<file path="config.mk">
export PLATFORM = ihp-sg13g2
export DESIGN_NAME = aes_round_ctrl
export DESIGN_NICKNAME = d
export VERILOG_FILES = /design/src/rtl/aes_ctrl_pkg.sv /design/src/rtl/aes_round_counter.sv /design/src/rtl/aes_round_ctrl.sv
export SDC_FILE = /design/constraint.sdc
export NUM_CORES = 1
export LEC_CHECK = 0
export BUFFER_PORTS_ARGS = -buffer_cell sg13g2_buf_2
export CORE_AREA = 35 35 98 101
export CTS_CLUSTER_DIAMETER = 150
export DETAILED_ROUTE_END_ITERATION = 7
export DIE_AREA = 0 0 133 136
export GPL_TIMING_DRIVEN = 0
export PLACE_DENSITY = 0.47
export SLEW_MARGIN = 40
export SYNTH_ARGS = -nofsm -noshare
export SYNTH_HDL_FRONTEND = slang
export SYNTH_SLANG_ARGS = --single-unit
</file>
<file path="constraint.sdc">
create_clock -name clk -period 1.6 [get_ports clk]
set_input_delay 0.24 -clock clk [delete_from_list [all_inputs] [get_ports clk]]
set_output_delay 0.24 -clock clk [all_outputs]
set_load 0.005 [all_outputs]
</file>
<file path="src/rtl/aes_ctrl_pkg.sv">
// Shared types and defaults for the AES-128 round sequencer.
// Holds the FSM state encoding, the default round geometry and the op_count width.
package aes_ctrl_pkg;

  localparam int NUM_ROUNDS_DEF = 10;
  localparam int RIDX_W_DEF     = 4;
  localparam int OPC_W          = 16;

  typedef enum logic [2:0] {
    IDLE,
    INIT,
    ROUND,
    FINAL,
    DONE
  } state_t;

endpackage

</file>
<file path="src/rtl/aes_round_counter.sv">
// Round index counter: synchronous clear (priority) and increment, 0-cycle terminal flag.
// The terminal flag marks the last middle round (count == NUM_ROUNDS-1).
module aes_round_counter
  import aes_ctrl_pkg::*;
#(
  parameter int NUM_ROUNDS = NUM_ROUNDS_DEF,
  parameter int RIDX_W     = RIDX_W_DEF
) (
  input  logic              clk,
  input  logic              rst,
  input  logic              clr,
  input  logic              inc,
  output logic [RIDX_W-1:0] cnt,
  output logic              term
);

  logic [RIDX_W-1:0] r_cnt;

  always_ff @(posedge clk or negedge rst) begin
    if (!rst) begin
      r_cnt <= '0;
    end else if (clr) begin
      r_cnt <= '0;
    end else if (inc) begin
      r_cnt <= r_cnt + 1'b1;
    end
  end

  assign cnt  = r_cnt;
  assign term = (r_cnt == RIDX_W'(NUM_ROUNDS - 1));

endmodule

</file>
<file path="src/rtl/aes_round_ctrl.sv">
// Sequencer for the iterative AES-128 datapath: INIT, middle rounds, FINAL, then holds result until acked.
// Optional op_count output (completed handshakes, saturating) enabled by AES_ROUND_CTRL_PERF_EN.
module aes_round_ctrl
  import aes_ctrl_pkg::*;
#(
  parameter int NUM_ROUNDS = NUM_ROUNDS_DEF,
  parameter int RIDX_W     = RIDX_W_DEF
) (
  input  logic              clk,
  input  logic              rst,
  input  logic              start,
  input  logic              abort,
  input  logic              out_ready,
  output logic              busy,
  output logic              ld_state,
  output logic              ld_key,
  output logic              rk_en,
  output logic              sel_final,
  output logic [RIDX_W-1:0] round_idx,
  output logic              out_valid,
  output logic              done
`ifdef AES_ROUND_CTRL_PERF_EN
  ,
  output logic [OPC_W-1:0]  op_count
`endif
);

  state_t            r_state;
  state_t            w_state_nxt;
  logic              r_first;
  logic              w_clr;
  logic              w_inc;
  logic              w_ld;
  logic              w_term;
  logic [RIDX_W-1:0] w_cnt;

  aes_round_counter #(
    .NUM_ROUNDS (NUM_ROUNDS),
    .RIDX_W     (RIDX_W)
  ) u_cnt (
    .clk  (clk),
    .rst  (rst),
    .clr  (w_clr),
    .inc  (w_inc),
    .cnt  (w_cnt),
    .term (w_term)
  );

  always_ff @(posedge clk or negedge rst) begin
    if (!rst) begin
      r_state <= IDLE;
      r_first <= 1'b0;
    end else begin
      r_state <= w_state_nxt;
      r_first <= (w_state_nxt == DONE) && (r_state != DONE);
    end
  end

  always_comb begin
    w_state_nxt = r_state;
    w_clr       = 1'b0;
    w_inc       = 1'b0;
    w_ld        = 1'b0;
    case (r_state)
      IDLE: begin
        if (start) begin
          w_state_nxt = INIT;
          w_clr       = 1'b1;
          w_ld        = 1'b1;
        end
      end
      INIT: begin
        w_state_nxt = ROUND;
        w_inc       = 1'b1;
      end
      ROUND: begin
        w_inc = 1'b1;
        if (w_term) w_state_nxt = FINAL;
      end
      FINAL: w_state_nxt = DONE;
      DONE: begin
        // start only counts once the consumer has taken the result
        if (out_ready) begin
          w_clr = 1'b1;
          if (start) begin
            w_state_nxt = INIT;
            w_ld        = 1'b1;
          end else begin
            w_state_nxt = IDLE;
          end
        end
      end
      default: begin
        w_state_nxt = IDLE;
        w_clr       = 1'b1;
      end
    endcase
    if (abort && (r_state != IDLE)) begin
      w_state_nxt = IDLE;
      w_clr       = 1'b1;
      w_inc       = 1'b0;
      w_ld        = 1'b0;
    end
  end

  // Load strobes are the one input decode; held low while reset is asserted.
  assign ld_state  = w_ld & rst;
  assign ld_key    = w_ld & rst;
  assign busy      = (r_state == INIT) || (r_state == ROUND) || (r_state == FINAL);
  assign rk_en     = (r_state == INIT) || (r_state == ROUND);
  assign sel_final = (r_state == FINAL);
  assign out_valid = (r_state == DONE);
  assign done      = r_first;
  assign round_idx = w_cnt;

`ifdef AES_ROUND_CTRL_PERF_EN
  logic [OPC_W-1:0] r_op_count;

  always_ff @(posedge clk or negedge rst) begin
    if (!rst) begin
      r_op_count <= '0;
    end else if (out_valid && out_ready && !abort && (r_op_count != {OPC_W{1'b1}})) begin
      r_op_count <= r_op_count + 1'b1;
    end
  end

  assign op_count = r_op_count;
`endif

endmodule

</file>
Word-level counts from Yosys, hierarchy flattened:

Cells that the tools add are included.

* register bits: 8
* latch bits: 0
* bits in writable memories: 0
* bits in read-only memories: 0
* input port bits: 5
* output and inout bits: 11
* logic and storage cells: 38
* memories: 0

* add/sub/neg operators: 1
* multiply operators: 0
* div/mod/pow operators: 0
* order comparisons: 0
* equal/unequal tests: 7
* shift-type cells: 0
* multiplexer cells: 17
* bitwise gates (word level): 1
* reduce and logical (&&, ||, !) cells: 9

Operators by type and width (count)
* $pmux W3 S5: 1
* $mux W3: 4
* $mux W1: 8
* $mux W4: 2
* $eq A3 B2 Y1 const B: 2
* $eq A3 B3 Y1 const B: 2
* $add A4 B1 Y4 const B: 1
* $eq A4 B4 Y1 const B: 1
* $eq A3 B1 Y1 const B: 1
* $logic_not A3 Y1: 1
* $ne A3 B3 Y1 const B: 1
* $pmux W1 S3: 1
* $reduce_bool A3 Y1: 1
* $reduce_or A3 Y1: 1
* $logic_and A1 B1 Y1: 2
* $logic_or A1 B1 Y1: 2
* $pmux W1 S2: 1
* $reduce_bool A2 Y1: 1
* $reduce_or A2 Y1: 1
* $and A1 B1 Y1: 1

Logic depth before layout (Yosys ltp):

Gate-level depths: netlist (run 1).

* depth in word-level cells: 6
* gate-level depth with buffers: 5
* depth with buffers taken out: 4

Cells and area by module:

A second synthesis (run 1) with hierarchy kept.

* cells, all modules: 49
* area, all modules: 801.9 µm²

Modules (own cells, without submodules)
* aes_round_ctrl: times used 1, cells each 31, area an instance 469.9 µm², seq. area each 196.0 µm²
* aes_round_counter: times used 1, cells each 18, area an instance 332.0 µm², seq. area each 196.0 µm²

Worst setup path before layout (run 1):

Ideal clock, no wire load.

* kind: flip-flop to output port
* start point: register r_state[0]
* end point: output port ld_state
* arrival time: 652 ps
* required time: 1360 ps
* slack: 708 ps
* cell stages (with the launch flop): 6
* path buffers: 2
* cells stage by stage: dfrbpq_1 buf_16 nor2_2 nand3_1 nor2_1 buf_1

* word-level cells in the longest chain between the ends: 4
* elaborated cells on any way between the ends: 7
* classes of those cells: eq/ne (1); mux (2); bitwise (1); reduce/logical (3)

RTL lines
* from (decl): line aes_round_ctrl.sv:28 `state_t r_state;`
* from (signal assigned): line aes_round_ctrl.sv:54 `r_state <= w_state_nxt;`
* $eq A3 B3 Y1, or another cell as far along: line aes_round_ctrl.sv:64 `case (r_state)`
* $pmux W1 S2 / $logic_and A1 B1 Y1 (equally long branches): line aes_round_ctrl.sv:64, aes_round_ctrl.sv:98
* $mux W1 *: line aes_round_ctrl.sv:98 `if (abort && (r_state != IDLE)) begin`
* $and A1 B1 Y1 *
* to (decl): line aes_round_ctrl.sv:15 `output logic ld_state,`

Mark *: on every way between the ends. The rest lies on a longest branch, timed or not.

Worst setup path in the final report (run 1):

* start point: register r_state[2]
* end point: output port ld_state

* word-level cells in the longest chain between the ends: 4
* elaborated cells on any way between the ends: 7
* classes of those cells: eq/ne (1); mux (2); bitwise (1); reduce/logical (3)

RTL lines
* $eq A3 B3 Y1, or another cell as far along: line aes_round_ctrl.sv:64
* $pmux W1 S2 / $logic_and A1 B1 Y1 (equally long branches): line aes_round_ctrl.sv:64, aes_round_ctrl.sv:98
* $mux W1 *: line aes_round_ctrl.sv:98
* $and A1 B1 Y1 *: line aes_round_ctrl.sv:107 `assign ld_state = w_ld & rst;`

Marked as above.

==> results of run 1 <==
==> per-layer routing <==
layer   up-vias  share of wire [%]
Metal5        -                  0
Metal4        0                  0
Metal3        0                 55
Metal2      173                 45
Metal1      218                  -
==> critical path, stage by stage, from the launching register on <==
cell             delay, ns
sg13g2_dfrbpq_1       0.19
sg13g2_buf_8          0.08
sg13g2_buf_1          0.14
sg13g2_nand2b_1       0.10
sg13g2_nand3_1        0.12
sg13g2_nor2_1         0.11
sg13g2_buf_1          0.08
sg13g2_buf_2          0.08
==> cells in the final DEF, fill, tap and decap left out <==
master / n
sg13g2_nor2_2: 2
sg13g2_buf_8: 1
sg13g2_and2_2: 1
sg13g2_dfrbpq_1: 8
sg13g2_xnor2_1: 3
sg13g2_buf_16: 1
sg13g2_a22oi_1: 1
sg13g2_nor2_1: 10
sg13g2_and2_1: 2
sg13g2_nand2_1: 2
sg13g2_xor2_1: 3
sg13g2_buf_1: 3
sg13g2_nand2b_1: 2
sg13g2_nor2b_1: 3
sg13g2_nor3_2: 1
sg13g2_nand4_1: 2
sg13g2_buf_2: 18
sg13g2_nor3_1: 2
sg13g2_nand3_1: 3
sg13g2_nor4_1: 2
sg13g2_nor4_2: 1
==> metrics by stage <==
stage	worst slack, ns	hold slack, ns	power (mW)	util [%]	std cells
floorplan	0.708	0.296	0.537	-	51
global placement	0.579	0.324	0.639	26.6	66
detailed placement	0.481	0.333	0.641	27.0	68
CTS	0.286	0.245	0.724	27.7	71
global route	0.183	0.238	0.757	27.7	71
finish	0.312	0.250	0.711	27.7	71
==> sequential cells by signal, summed over array words and instances, names as in the netlist <==
| signal | cells |
|---|---|
| u_cnt.cnt | 4 |
| r_state | 3 |
| done | 1 |
==> power breakdown <==
part / total (mW) / internal (mW) / switching (mW)
Combinational: 0.267 / 0.140 / 0.127
Sequential: 0.363 / 0.327 / 0.0357
Clock: 0.0821 / 0.0371 / 0.0448
==> logic make-up (layout without fill, tap and decap cells) <==
group,after synthesis,count (layout),synth area share [%]
flip-flops,8,8,44.7
AO/OA/AOI/OAI,1,1,1.24
AND/OR/NAND/NOR,33,33,35.4
XOR/XNOR,6,6,9.94
buffers and inverters,3,23,8.70
==> worst min path at each step <==
stage          slack [ns]    startpoint      endpoint  cells after the start
6_report             0.25           rst  u_cnt.cnt[0]                      1
5_1_grt              0.24           rst  u_cnt.cnt[0]                      1
4_1_cts              0.24           rst  u_cnt.cnt[0]                      1
3_5_place_dp         0.33  u_cnt.cnt[3]  u_cnt.cnt[3]                      2
3_3_place_gp         0.32  u_cnt.cnt[3]  u_cnt.cnt[3]                      2
2_1_floorplan        0.30         abort    r_state[2]                      1
==> cell type report <==
type | count | area share [%]
Clock buffer | 3 | 2.58
Multi-Input combinational cell | 40 | 38.7
Buffer | 3 | 7.23
Sequential cell | 8 | 37.2
Timing Repair Buffer | 17 | 14.3
==> results.sh, run 1 <==
export IMPL_synth_top_area_share_pct=44.7
export IMPL_grt_first_pass_wirelength_um=2970
export IMPL_via_count_of_the_routed_design=391
export IMPL_synth_seq_cells=8
export IMPL_die_h_um=136
export IMPL_synth_top_cells_by_area="sg13g2_dfrbpq_1, sg13g2_nor2_1, sg13g2_buf_16"
export IMPL_routedLengthmetal2_um=890
export IMPL_timing_critical_path_to="ld_state"
export IMPL_clkSlewWorstSetupHoldPaths_ns=0.05
export IMPL_clock_tree_buffer_depth=2
export IMPL_post_route_cell_area_sq_um=1050
export IMPL_drc=0
export IMPL_cts_resized=0
export IMPL_report_final_hold_viol_count=0
export IMPL_setup_total_negative_slack_ns=0
export IMPL_synth_yosys_warnings=1
export IMPL_multi_input_comb_area_sq_um=408
export IMPL_chipWidth_um=133
export IMPL_finalNetCount=78
export IMPL_cts_hold_buf=0
export IMPL_ctsHtreeMaxLevel=1
export IMPL_hpwl_detailed_um=1620
export IMPL_rsz0062_at_grt="no"
export IMPL_core_rowCount=16
export IMPL_synthesis_area_per_instance_sq_um=17.2
export IMPL_tap_cells=0
export IMPL_reg2reg_to="u_cnt.cnt[2]"
export IMPL_synth_cell_types=20
export IMPL_synth_largest_area_cell="sg13g2_dfrbpq_1"
export IMPL_grt_max_degree=9
export IMPL_p_leak_nw=174
export IMPL_synth_top_cells_by_count="sg13g2_nor2_1, sg13g2_dfrbpq_1"
export IMPL_drt_antenna_violating_nets=0
export IMPL_seq_area_frac_synth_pct=44.7
export IMPL_dpl_cell_area_sq_um=1030
export IMPL_reg2reg_slack_ns=0.56
export IMPL_vdd_drop_max_mv=4.48
export IMPL_netlist_instances=51
export IMPL_synth_most_common_cell="sg13g2_nor2_1"
export IMPL_critPathLaunchType="register"
export IMPL_maxCapViolations=0
export IMPL_clock_fmax_mhz=777
export IMPL_wl_metal4_um=0
export IMPL_power_density_nw_per_um2=675
export IMPL_tightest_slew_ns=0.223
export IMPL_drt_pass1_iter_count=2
export IMPL_final_period_minus_worst_setup_slack_ns=1.29
export IMPL_fp_dieArea_sq_um=18100
export IMPL_postRouteWirelength_um=1990
export IMPL_rr_worst_depth=6
export IMPL_use_metal3_pct=3.40
export IMPL_final_seq_area_sq_um=392
export IMPL_post_drt_wl_per_cell_um=28.0
export IMPL_number_of_antenna_violations_at_the_first_check_in_global_routing=0
export IMPL_top_level_ports=16
export IMPL_finalSetupViolCount=0
export IMPL_place_gp_congestion=0.477
export IMPL_drv_fanout=0
export IMPL_routed_via_density=5.51
export IMPL_path_class="reg2out"
export IMPL_min_path_type="in2async"
export IMPL_cp_startpoint="r_state[2]"
export IMPL_tritoncts_num_buffers=3
export IMPL_critPathMaxFanout=8
export IMPL_setup_worst_path_end_class="primary output"
export IMPL_drt_iter0_drc=5
export IMPL_via_count_of_the_first_global_routing_pass=468
export IMPL_start_util_pct=23.0
export IMPL_post_cts_setup_buffers=0
export IMPL_tritoncts="built"
export IMPL_syn_area_sq_um=876
export IMPL_timing_rr_start="r_state[2]"
export IMPL_grt_util_metal2_pct=2.84
export IMPL_tritoncts_num_sinks=8
export IMPL_status="finished, final reports clean"
export IMPL_portBuffers=15
export IMPL_antenna_cells_inserted=0
export IMPL_cp_required_ns=1.36
export IMPL_synth_net_count=56
export IMPL_worstPathArrival_ns=1.05
export IMPL_area_growth_synth_to_final_pct=20.3
export IMPL_insertion_delay_ns=0.15
export IMPL_globalRoute_busiestLayer="Metal3"
export IMPL_groute_layer_metal4_usage_pct=0
export IMPL_groute_usage_overall_pct=1.58
export IMPL_grt_overflow_total=0
export IMPL_maxSlewViolCount=0
export IMPL_synth_main_ff_cell="sg13g2_dfrbpq_1"
export IMPL_min_period_over_period_pct=80.5
export IMPL_routed_wl_metal3_um=1100
export IMPL_clock_tree_root_buffer_cell="sg13g2_buf_2"
export IMPL_core_area_sq_um=3800
export IMPL_max_slew_margin_pct=91.1
export IMPL_clock_skew_final_ns=0.000831
export IMPL_final_layout_size_suffix_gt1_share_pct=35.2
export IMPL_fill_cells=282
No activity file was read; power rests on OpenSTA's default activity.
==> run 2, diff against run 1 <==
--- a/config.mk
+++ b/config.mk
@@ -5,6 +5,7 @@
 export SDC_FILE = /design/constraint.sdc
 export NUM_CORES = 1
 export LEC_CHECK = 0
+export ABC_AREA = 1
 export BUFFER_PORTS_ARGS = -buffer_cell sg13g2_buf_2
 export CORE_AREA = 35 35 98 101
 export CTS_CLUSTER_DIAMETER = 150
==> constraint.sdc (replaced) <==
create_clock -name clk -period 1.1 [get_ports clk]
set_input_delay 0.165 -clock clk [delete_from_list [all_inputs] [get_ports clk]]
set_output_delay 0.165 -clock clk [all_outputs]
set_load 0.005 [all_outputs]
==> results.sh, run 2 <==
export IMPL_setup_total_negative_slack_ns=0
export IMPL_vdd_drop_max_mv=6.17
export IMPL_final_period_minus_worst_setup_slack_ns=1.04
export IMPL_via_count_of_the_routed_design=454
export IMPL_cpMaxStageDelayCell="sg13g2_dfrbpq_1"
export IMPL_cpLargestDelayFamily="flip-flops"
export IMPL_antenna_cells_inserted=0
export IMPL_grt_max_degree=9
export IMPL_report_final_hold_viol_count=0
export IMPL_postRouteWirelength_um=1930
export IMPL_dpl_worst_slack_ns=0.0926
export IMPL_power_density_nw_per_um2=926
export IMPL_area_growth_synth_to_final_pct=30.1
export IMPL_tritoncts_num_sinks=8
export IMPL_core_area_sq_um=3800
export IMPL_clock_skew_final_ns=0.00437
export IMPL_min_path_type="in2async"
export IMPL_finalSetupViolCount=0
export IMPL_drt_antenna_violating_nets=0
export IMPL_critPathLaunchType="register"
export IMPL_synth_seq_cells=8
export IMPL_place_gp_congestion=0.480
export IMPL_drt_pass1_iter_count=4
export IMPL_synthesis_area_per_instance_sq_um=13.4
export IMPL_largest_register_ff_count=4
export IMPL_p_total_uw=988
export IMPL_synth_yosys_warnings=1
export IMPL_hpwl_detailed_um=1540
export IMPL_chipWidth_um=133
export IMPL_drt_iter0_drc=26
export IMPL_ctsHtreeMaxLevel=1
export IMPL_layout_common_cells="sg13g2_buf_2, sg13g2_nor2_1, sg13g2_inv_1, sg13g2_dfrbpq_1, sg13g2_nand2_1"
export IMPL_clock_tree_root_buffer_cell="sg13g2_buf_2"
export IMPL_maxCapViolations=0
export IMPL_synth_largest_area_cell="sg13g2_dfrbpq_1"
export IMPL_status="finished, final reports clean"
export IMPL_grt_first_pass_wirelength_um=2870
export IMPL_synth_most_common_cell="sg13g2_nor2_1"
export IMPL_fp_dieArea_sq_um=18100
export IMPL_worstPathArrival_ns=0.87
export IMPL_die_h_um=136
export IMPL_portBuffers=15
export IMPL_cp_required_ns=0.94
export IMPL_share_seq_of_total_power_pct=51.5
export IMPL_netSwitchingFraction_pct=30.0
export IMPL_worst_path_largest_cell_delay_ns=0.28
export IMPL_fill_cells=274
export IMPL_synth_cell_types=14
export IMPL_most_common_cell_after_layout_fill_and_taps_aside="sg13g2_buf_2"
export IMPL_cts_hold_buf=0
export IMPL_start_util_pct=21.6
export IMPL_critical_path_cell_chain="inv_1 -> a21oi_2 -> nor2_2 -> buf_1 -> buf_2"
export IMPL_via_count_of_the_first_global_routing_pass=451
export IMPL_critPathMaxFanout=7
export IMPL_clock_power_share_pct=12.0
export IMPL_synth_top_cells_by_area="sg13g2_dfrbpq_1, sg13g2_nor2_1, sg13g2_nand2_1"
export IMPL_tritoncts="built"
export IMPL_grt_overflow_total=0
export IMPL_maxSlewViolCount=0
export IMPL_seq_area_frac_synth_pct=47.8
export IMPL_synth_top_cells_by_count="sg13g2_nor2_1, sg13g2_inv_1, sg13g2_dfrbpq_1, sg13g2_nand2_1, sg13g2_nand3_1"
export IMPL_final_layout_size_suffix_gt1_share_pct=37.6
export IMPL_max_slew_margin_pct=91.2
export IMPL_tightest_slew_ns=0.221
export IMPL_post_drt_wl_per_cell_um=22.7
export IMPL_p_comb_share_pct=36.5
export IMPL_number_of_antenna_violations_at_the_first_check_in_global_routing=0
export IMPL_power_report_internal_total_uw=692
export IMPL_synth_top_area_share_pct=47.8
export IMPL_insertion_delay_ns=0.16
export IMPL_groute_usage_overall_pct=1.53
export IMPL_power_net_switching_uw=296
export IMPL_synth_net_count=66
export IMPL_drc=0
export IMPL_syn_area_sq_um=820
export IMPL_p_leak_nw=173
export IMPL_routed_via_density=5.34
export IMPL_netlist_instances=61
export IMPL_min_period_over_period_pct=94.5
export IMPL_final_critical_path_setup_slack_ns=0.0603
export IMPL_critical_path_buf_inv_count=3
export IMPL_clock_fmax_mhz=962
export IMPL_synth_main_ff_cell="sg13g2_dfrbpq_1"
export IMPL_drv_fanout=0
export IMPL_tritoncts_num_buffers=3
export IMPL_top_level_ports=16
export IMPL_tap_cells=0
export IMPL_clkSlewWorstSetupHoldPaths_ns=0.05
export IMPL_path_class="reg2out"
export IMPL_core_rowCount=16
export IMPL_setup_worst_path_end_class="primary output"
export IMPL_clock_tree_buffer_depth=2
export IMPL_finalNetCount=92
run 2: cell families after synthesis:
kind of cell,Yosys count,synth area share (%)
AO/OA/AOI/OAI,5,6.86
buffers and inverters,11,7.52
XOR/XNOR,1,1.77
AND/OR/NAND/NOR,36,36.1
flip-flops,8,47.8
run 2: timing repair:
item                                    in CTS  in global routing
pin swaps                                    1                  1
endpoints found under the setup margin       2                  8
setup buffers                                2                  3
resized for setup                            1                  8
run 2: final cells by class:
class	count	area (sq um)	share of cell area, %
Inverter	10	54.4	5.10
Clock buffer	3	27.2	2.55
Buffer	1	7.26	0.680
Multi-Input combinational cell	42	394	36.9
Sequential cell	8	394	36.9
Timing Repair Buffer	21	191	17.9
run 2: through the flow:
step	cells	cell area, sq um	utilization [%]	hold WS (ns)
final	85	1070	28.1	0.170
after global routing	85	1070	28.1	0.162
after CTS	82	1010	26.6	0.168
after detailed placement	77	963	25.3	0.318
after global placement	76	956	25.1	0.310
after floorplan	61	820	-	0.262
run 2: per-layer routing:
metal / GRT usage (%) / wire, um / vias up
Metal5: 0 / 0 / -
Metal4: 0 / 10 / 0
Metal3: 2.97 / 992 / 6
Metal2: 3.14 / 929 / 203
Metal1: - / - / 245
run 2: final timing paths:
check                             startpoint           end  slack [ns]  cells after the start
worst min-delay path                     rst  u_cnt.cnt[2]        0.17                      1
max in group asynchronous                rst  u_cnt.cnt[3]        0.64                      2
min in group clk                       start    r_state[0]        0.26                      5
worst max register to register    r_state[0]  u_cnt.cnt[2]        0.11                      9
worst min register to register  u_cnt.cnt[2]  u_cnt.cnt[2]        0.33                      2
worst max-delay path              r_state[2]      ld_state        0.06                      5
run 2: power by group through the flow:
stage	Clock [mW]	Sequential (mW)	Combinational [mW]
floorplan	0	0.506	0.173
global placement	0	0.513	0.296
detailed placement	0	0.512	0.298
CTS	0.119	0.506	0.320
global route	0.129	0.516	0.399
finish	0.118	0.509	0.360
==> run 3, diff against run 2 <==
--- a/config.mk
+++ b/config.mk
@@ -13,6 +13,7 @@
 export DIE_AREA = 0 0 133 136
 export GPL_TIMING_DRIVEN = 0
 export PLACE_DENSITY = 0.47
+export RECOVER_POWER = 25
 export SLEW_MARGIN = 40
 export SYNTH_ARGS = -nofsm -noshare
 export SYNTH_HDL_FRONTEND = slang
==> results.sh, run 3 (synthesized netlist as in run 2, its figures left out) <==
export IMPL_fill_cells=273
export IMPL_cp_startpoint="r_state[2]"
export IMPL_clock_tree_buffer_depth=2
export IMPL_core_area_sq_um=3800
export IMPL_grt_max_degree=9
export IMPL_finalSetupViolCount=0
export IMPL_hpwl_detailed_um=1540
export IMPL_grt_first_pass_wirelength_um=2870
export IMPL_via_count_of_the_routed_design=454
export IMPL_core_rowCount=16
export IMPL_cts_hold_buf=0
export IMPL_most_common_cell_after_layout_fill_and_taps_aside="sg13g2_buf_2"
export IMPL_critPathLaunchType="register"
export IMPL_maxSlewViolCount=0
export IMPL_routedLengthmetal2_um=931
export IMPL_start_util_pct=21.6
export IMPL_post_route_cell_area_sq_um=1070
export IMPL_tightest_slew_ns=0.221
export IMPL_final_layout_size_suffix_gt1_share_pct=36.5
export IMPL_power_density_nw_per_um2=927
export IMPL_routed_wl_metal3_um=999
export IMPL_multi_input_comb_area_sq_um=394
export IMPL_place_gp_congestion=0.480
export IMPL_worstPathArrival_ns=0.87
export IMPL_drv_fanout=0
export IMPL_fp_dieArea_sq_um=18100
export IMPL_area_growth_synth_to_final_pct=29.9
export IMPL_tritoncts_num_buffers=3
export IMPL_drt_antenna_violating_nets=0
export IMPL_wl_metal4_um=10
export IMPL_routed_via_density=5.34
export IMPL_clkSlewWorstSetupHoldPaths_ns=0.05
export IMPL_final_period_minus_worst_setup_slack_ns=1.04
export IMPL_rr_worst_depth=9
export IMPL_ctsHtreeMaxLevel=1
export IMPL_tritoncts="built"
export IMPL_insertion_delay_ns=0.16
export IMPL_largest_register_ff_count=4
export IMPL_cp_required_ns=0.94
export IMPL_layout_common_cells="sg13g2_buf_2, sg13g2_nor2_1, sg13g2_inv_1, sg13g2_dfrbpq_1, sg13g2_nand2_1"
export IMPL_dpl_cell_area_sq_um=963
export IMPL_clock_fmax_mhz=962
export IMPL_groute_usage_overall_pct=1.53
export IMPL_maxCapViolations=0
export IMPL_p_total_uw=987
export IMPL_drc=0
export IMPL_chipWidth_um=133
export IMPL_status="finished, final reports clean"
export IMPL_vdd_drop_max_mv=6.17
export IMPL_timing_rr_start="r_state[0]"
export IMPL_timing_critical_path_to="ld_state"
export IMPL_clock_tree_root_buffer_cell="sg13g2_buf_2"
export IMPL_reg2reg_to="u_cnt.cnt[2]"
export IMPL_setup_worst_path_end_class="primary output"
export IMPL_report_final_hold_viol_count=0
export IMPL_critPathMaxFanout=7
export IMPL_max_slew_margin_pct=91.2
export IMPL_path_class="reg2out"
export IMPL_finalHoldWorstSlack_ns=0.183
export IMPL_number_of_antenna_violations_at_the_first_check_in_global_routing=0
export IMPL_finalNetCount=92
export IMPL_tap_cells=0
export IMPL_min_period_over_period_pct=94.5
export IMPL_portBuffers=15
export IMPL_final_seq_area_sq_um=394
export IMPL_via_count_of_the_first_global_routing_pass=451
export IMPL_top_level_ports=16
export IMPL_postRouteWirelength_um=1940
export IMPL_tritoncts_num_sinks=8
export IMPL_antenna_cells_inserted=0
export IMPL_min_path_type="in2async"
export IMPL_die_h_um=136
export IMPL_drt_iter0_drc=26
export IMPL_drt_pass1_iter_count=4
export IMPL_clock_skew_final_ns=0.00437
export IMPL_p_leak_nw=173
export IMPL_grt_overflow_total=0
export IMPL_reg2reg_slack_ns=0.11
export IMPL_post_drt_wl_per_cell_um=22.8
-- run 3: layout make-up --
class / count / area share, %
inverter: 10 / 5.11
clock buffer: 3 / 2.56
sequential: 8 / 37.0
timing repair buffer: 21 / 17.7
buffer: 1 / 0.681
multi-input combinational: 42 / 37.0
-- run 3: where the power goes --
| part | total [mW] | switching, mW | internal (mW) |
|---|---|---|---|
| combinational | 0.360 | 0.199 | 0.161 |
| sequential | 0.509 | 0.0326 | 0.476 |
| clock | 0.118 | 0.0644 | 0.0540 |
| total | 0.987 | 0.296 | 0.691 |
-- run 3: what timing repair did --
action                                  4_1_cts  5_1_grt
endpoints found under the hold margin         0        0
resized for setup                             1        8
endpoints found under the setup margin        2        8
setup buffers                                 2        3
pin swaps                                     1        1
-- run 3: worst min-delay path by stage --
| stage | startpoint | end | slack [ns] |
|---|---|---|---|
| 2_1_floorplan | rst | done | 0.26 |
| 3_3_place_gp | u_cnt.cnt[2] | u_cnt.cnt[2] | 0.31 |
| 3_5_place_dp | u_cnt.cnt[2] | u_cnt.cnt[2] | 0.32 |
| 4_1_cts | rst | u_cnt.cnt[2] | 0.17 |
| 5_1_grt | rst | u_cnt.cnt[2] | 0.18 |
| 6_report | rst | u_cnt.cnt[2] | 0.18 |
-- run 3: stage by stage --
step | setup TNS, ns | setup WS [ns] | instances | util (%)
after floorplan | 0 | 0.251 | 61 | -
after global placement | 0 | 0.110 | 76 | 25.1
after detailed placement | 0 | 0.0926 | 77 | 25.3
after CTS | 0 | 0.00469 | 82 | 26.6
after global routing | -0.000757 | -0.000757 | 85 | 28.0
final | 0 | 0.0603 | 85 | 28.0
-- run 3: metal layers --
metal	GRT usage, %	vias to the layer above	part of all wire, %
Metal1	-	245	-
Metal2	3.14	203	48
Metal3	2.97	6	51
Metal4	0	0	0.52
Metal5	0	-	0
-- run 3: worst max-delay path, stage by stage (launching register included) --
cell and delay, ns:
sg13g2_dfrbpq_1 0.28, sg13g2_inv_1 0.12, sg13g2_a21oi_2 0.12, sg13g2_nor2_2 0.06
sg13g2_buf_1 0.07, sg13g2_buf_2 0.07
